==> src/rtl/instr_controller.sv <==
// instr_controller: multi-cycle control FSM for a small register-file datapath.
// Latches a 16-bit instruction on a start pulse, decodes it, and sequences
// the datapath through reads, the ALU operation and the writeback.
module instr_controller (
  input  logic        clk,
  input  logic        reset_n,
  input  logic        s,
  input  logic [15:0] in,
  output logic        w,
  output logic        illegal,
  output logic [2:0]  readnum,
  output logic [2:0]  writenum,
  output logic [3:0]  vsel,
  output logic        loada,
  output logic        loadb,
  output logic        loadc,
  output logic        loads,
  output logic        asel,
  output logic        bsel,
  output logic        write,
  output logic [1:0]  shift,
  output logic [1:0]  ALUop,
  output logic [15:0] sximm8,
  output logic [15:0] sximm5
);

  typedef enum logic [2:0] {
    S_WAIT,
    S_DECODE,
    S_WRITE_IMM,
    S_GET_A,
    S_GET_B,
    S_ALU,
    S_WRITE_REG
  } state_t;

  state_t      state_q, state_d;
  logic [15:0] ir_q, ir_d;
  logic        illegal_q, illegal_d;

  logic [2:0] opcode, rn, rd, rm;
  logic [1:0] op, sh;
  logic       is_mov_imm, is_mov_reg, is_alu, is_mvn, is_cmp;

  assign opcode = ir_q[15:13];
  assign op     = ir_q[12:11];
  assign rn     = ir_q[10:8];
  assign rd     = ir_q[7:5];
  assign sh     = ir_q[4:3];
  assign rm     = ir_q[2:0];

  assign is_mov_imm = (opcode == 3'b110) && (op == 2'b10);
  assign is_mov_reg = (opcode == 3'b110) && (op == 2'b00);
  assign is_alu     = (opcode == 3'b101);
  assign is_mvn     = is_alu && (op == 2'b11);
  assign is_cmp     = is_alu && (op == 2'b01);

  assign sximm8  = {{8{ir_q[7]}}, ir_q[7:0]};
  assign sximm5  = {{11{ir_q[4]}}, ir_q[4:0]};
  assign illegal = illegal_q;

  // State, instruction register and illegal flag; reset aborts any instruction.
  always_ff @(posedge clk or negedge reset_n) begin
    if (!reset_n) begin
      state_q   <= S_WAIT;
      ir_q      <= 16'h0000;
      illegal_q <= 1'b0;
    end else begin
      state_q   <= state_d;
      ir_q      <= ir_d;
      illegal_q <= illegal_d;
    end
  end

  // Next-state logic: accept in WAIT, dispatch on the decoded IR, then sequence.
  always_comb begin
    state_d   = state_q;
    ir_d      = ir_q;
    illegal_d = illegal_q;
    case (state_q)
      S_WAIT: begin
        if (s) begin
          state_d   = S_DECODE;
          ir_d      = in;
          illegal_d = 1'b0;
        end
      end
      S_DECODE: begin
        if (is_mov_imm) begin
          state_d = S_WRITE_IMM;
        end else if (is_mov_reg || is_mvn) begin
          state_d = S_GET_B;
        end else if (is_alu) begin
          state_d = S_GET_A;
        end else begin
          state_d   = S_WAIT;
          illegal_d = 1'b1;
        end
      end
      S_WRITE_IMM: state_d = S_WAIT;
      S_GET_A:     state_d = S_GET_B;
      S_GET_B:     state_d = S_ALU;
      S_ALU:       state_d = is_cmp ? S_WAIT : S_WRITE_REG;
      S_WRITE_REG: state_d = S_WAIT;
      default:     state_d = S_WAIT;
    endcase
  end

  // Moore outputs: everything idle by default, each state raises only its own controls.
  always_comb begin
    w        = 1'b0;
    readnum  = 3'd0;
    writenum = 3'd0;
    vsel     = 4'b0001;
    loada    = 1'b0;
    loadb    = 1'b0;
    loadc    = 1'b0;
    loads    = 1'b0;
    asel     = 1'b0;
    bsel     = 1'b0;
    write    = 1'b0;
    shift    = 2'b00;
    ALUop    = 2'b00;
    case (state_q)
      S_WAIT: w = 1'b1;
      S_WRITE_IMM: begin
        vsel     = 4'b0100;
        writenum = rn;
        write    = 1'b1;
      end
      S_GET_A: begin
        readnum = rn;
        loada   = 1'b1;
      end
      S_GET_B: begin
        readnum = rm;
        loadb   = 1'b1;
      end
      S_ALU: begin
        shift = sh;
        if (is_mov_reg) begin
          asel  = 1'b1;
          ALUop = 2'b00;
        end else begin
          asel  = 1'b0;
          ALUop = op;
        end
        if (is_cmp) begin
          loads = 1'b1;
        end else begin
          loadc = 1'b1;
        end
      end
      S_WRITE_REG: begin
        vsel     = 4'b0001;
        writenum = rd;
        write    = 1'b1;
      end
      default: ;
    endcase
  end

endmodule

==> config.mk <==
export PLATFORM = ihp-sg13g2
export DESIGN_NAME = instr_controller
export DESIGN_NICKNAME = d
export VERILOG_FILES = /design/src/rtl/instr_controller.sv
export SDC_FILE = /design/constraint.sdc
export NUM_CORES = 1
export LEC_CHECK = 0
export BUFFER_PORTS_ARGS = -buffer_cell sg13g2_buf_2
export CORE_ASPECT_RATIO = 0.75
export CORE_MARGIN = 17
export CORE_UTILIZATION = 40
export DETAILED_ROUTE_END_ITERATION = 10
export MAX_ROUTING_LAYER = Metal4
export PLACE_DENSITY = 0.72
export SYNTH_ARGS = -nofsm -noshare
export SYNTH_HDL_FRONTEND = slang
export SYNTH_SLANG_ARGS = --single-unit
==> constraint.sdc <==
create_clock -name clk -period 1.4 [get_ports clk]
set_clock_uncertainty 0.2 [all_clocks]
set_input_delay 0.14 -clock clk [delete_from_list [all_inputs] [get_ports clk]]
set_output_delay 0.14 -clock clk [all_outputs]
set_load 0.03 [all_outputs]
==> impl_metrics.tcl <==
set metrics [dict create \
    wl_metal2_um 2680 \
    ys_seq_area_frac 0.468 \
    taps 0 \
    slew_violations 0 \
    clockRootBuffer "buf_4" \
    drtIter0Drc 50 \
    grt_max_degree 9 \
    path_max_fanout 3 \
    setup_slack_ns 0.0561 \
    cts_tree "built" \
    place_ws_ns 0.188 \
    timing.fmax_mhz 744 \
    synth_most_common_cell "buf_1" \
    yosys.area.top_type "dfrbpq_1" \
    cts.sinks 20 \
    drt_wl_total_um 5100 \
    hold_viol_final 0 \
    tns_ns 0 \
    power_leakage_nw 154 \
    io_buffers 70 \
    hold_class "register to register" \
    required_ns 1.06 \
    diodes 0 \
    endpoint "asel" \
    grt_pass1_wl_um 7880 \
    maxSlewHeadroom 0.923 \
    n_fill_cell 267 \
    crit_start "ir_q[14]$_DFFE_PN0P_" \
    metal4_length_um 50 \
    tightest_slew_ns 0.193 \
    num-nets-final 228 \
    cp_data_arrival_time_ns 1.00 \
    dieArea_um2 11400 \
    grt_usage 0.0901 \
    ant_nets 0 \
    row_count 16 \
    synthTopCellsByCount "36 x buf_1, 20 x dfrbpq_1, 16 x mux2_1, 8 x and2_1" \
    antenna_found_initial 0 \
    clk_pin_slew_worst_paths_ns 0.04 \
    rsz0062_at_grt "yes" \
    dr.pass1.iters 4 \
    regToRegSetupSlack_ns 0.09 \
    dominantRegCellSynth "dfrbpq_1" \
    status "completed" \
    num_vias 1028 \
    dp_hpwl_um 3970 \
    syn_area_um2 2100 \
    avgRoutedWirePerCell_um 24.6 \
    yosysTopAreaCellShare 0.468 \
    drc 0 \
    die_y_um 96.7 \
    ys_seq_elements 20 \
    r2r-end "state_q[2]$_DFFE_PN0P_" \
    period_share 0.960 \
    h-tree-depth 2 \
    syn_avg_cell_area_um2 15.6 \
    grt_pass1_vias 1119 \
    clk_latency_ns 0.19 \
    vias_per_cell 4.97 \
    yosysUniqueCellTypes 21 \
    areaGrowthSynthToFinish_pct 40.4 \
    power.density_nw_per_um2 1160 \
    drive_gt1_frac 0.391 \
    crit_type "register to primary output" \
    fanout_violations 0 \
    cts_buffers 5 \
    synth-warning-count 1 \
    r2r_start "ir_q[13]$_DFFE_PN0P_" \
    synth_area_leaders "dfrbpq_1 47%, mux2_1 14%, buf_1 12%" \
    core_um2 5020 \
    ir_worst_vdd_mv 5.37 \
    clk_path_buf_depth 2 \
    end_kind "primary output" \
    setup_violations 0 \
    grt_overflow 0 \
    netlist_instances 134 \
    initial_core_util 0.417 \
    place_congestion 0.740 \
    ff2ff_path_depth 8 \
    metal3_length_um 2370 \
    startpoint_type "register" \
    fin_crit_ns 1.34 \
    cap_violations 0 \
    die_x_um 118 \
    io_pins 74 \
]
-- sequential cells by signal (all words and copies together), names as in the netlist --
register and flops:
illegal 1, ir_q 16, state_q 3
-- critical path: stages, from the launching register on --
cell and delay [ns]:
dfrbpq_1 0.21, nor2b_1 0.17, nor2b_1 0.15, and4_1 0.18
buf_2 0.12
-- layer usage --
metal | vias to the layer above | GRT usage | part of all wire
Metal3 | 10 | 0.105 | 0.46
Metal1 | 570 | - | -
Metal5 | - | - | 0
Metal4 | 0 | 0 | 0.0098
Metal2 | 448 | 0.160 | 0.53
-- power breakdown --
part / switching [mW] / internal (mW)
sequential: 0.203 / 1.17
clock: 0.127 / 0.131
combinational: 1.04 / 0.730
total: 1.37 / 2.03
-- cell families (layout without fill, tap and decap cells) --
group | after synthesis | count (layout) | synth area share
other cells | 1 | 3 | 0.00346
buf+inv | 44 | 115 | 0.154
compound gates | 14 | 14 | 0.0675
flops | 20 | 20 | 0.468
simple gates | 39 | 39 | 0.169
mux | 16 | 16 | 0.139
-- area by class of cell --
cell class                 count  area, um^2  share of cell area
clock buffer                   5        72.6              0.0247
sequential                    20         980               0.333
timing repair buffer         103        1040               0.354
inverter                       7        38.1              0.0129
multi-input combinational     69         789               0.268
tie                            3        21.8             0.00740
-- worst min path at each step --
stage / endpoint / slack, ns / from / depth (start not counted)
2_1_floorplan: illegal$_DFFE_PN0P_ / 0.04 / reset_n / 0
3_3_place_gp: ir_q[13]$_DFFE_PN0P_ / 0.12 / ir_q[13]$_DFFE_PN0P_ / 1
3_5_place_dp: ir_q[8]$_DFFE_PN0P_ / 0.13 / ir_q[8]$_DFFE_PN0P_ / 1
4_1_cts: ir_q[8]$_DFFE_PN0P_ / 0.14 / ir_q[8]$_DFFE_PN0P_ / 1
5_1_grt: ir_q[13]$_DFFE_PN0P_ / 0.17 / ir_q[13]$_DFFE_PN0P_ / 1
6_report: ir_q[8]$_DFFE_PN0P_ / 0.14 / ir_q[8]$_DFFE_PN0P_ / 1
-- metrics by stage --
| stage | area, um^2 | total power [mW] | utilization | hold WS, ns | instances |
|---|---|---|---|---|---|
| after floorplan | 2110 | 2.65 | - | 0.0370 | 136 |
| after global placement | 2520 | 3.06 | 0.502 | 0.124 | 177 |
| after detailed placement | 2520 | 3.09 | 0.502 | 0.130 | 177 |
| after CTS | 2890 | 3.39 | 0.576 | 0.141 | 200 |
| after global routing | 2940 | 3.59 | 0.586 | 0.165 | 207 |
| final | 2940 | 3.40 | 0.586 | 0.138 | 207 |
-- what timing repair did --
item | 4_1_cts | 5_1_grt
pin swaps | 0 | 2
endpoints found under the setup margin | 1 | 9
setup buffers | 0 | 7
resized for setup | 1 | 1
hold endpoints to repair | 23 | 0
hold buffers | 18 | 0
-- cells in the final DEF, fill, tap and decap left out, drive strengths merged --
| cell | instances |
|---|---|
| buf | 90 |
| dfrbpq | 20 |
| dlygate4sd3 | 18 |
| mux2 | 16 |
| and2 | 8 |
| inv | 7 |
| nor2 | 7 |
| nand2 | 7 |
| nand2b | 6 |
| a21oi | 5 |
| nor2b | 5 |
| a22oi | 4 |
| nand4 | 3 |
| o21ai | 3 |
| tielo | 3 |
| a21o | 2 |
| nor3 | 1 |
| or2 | 1 |
| and4 | 1 |
(Power assumes the default switching activity.)
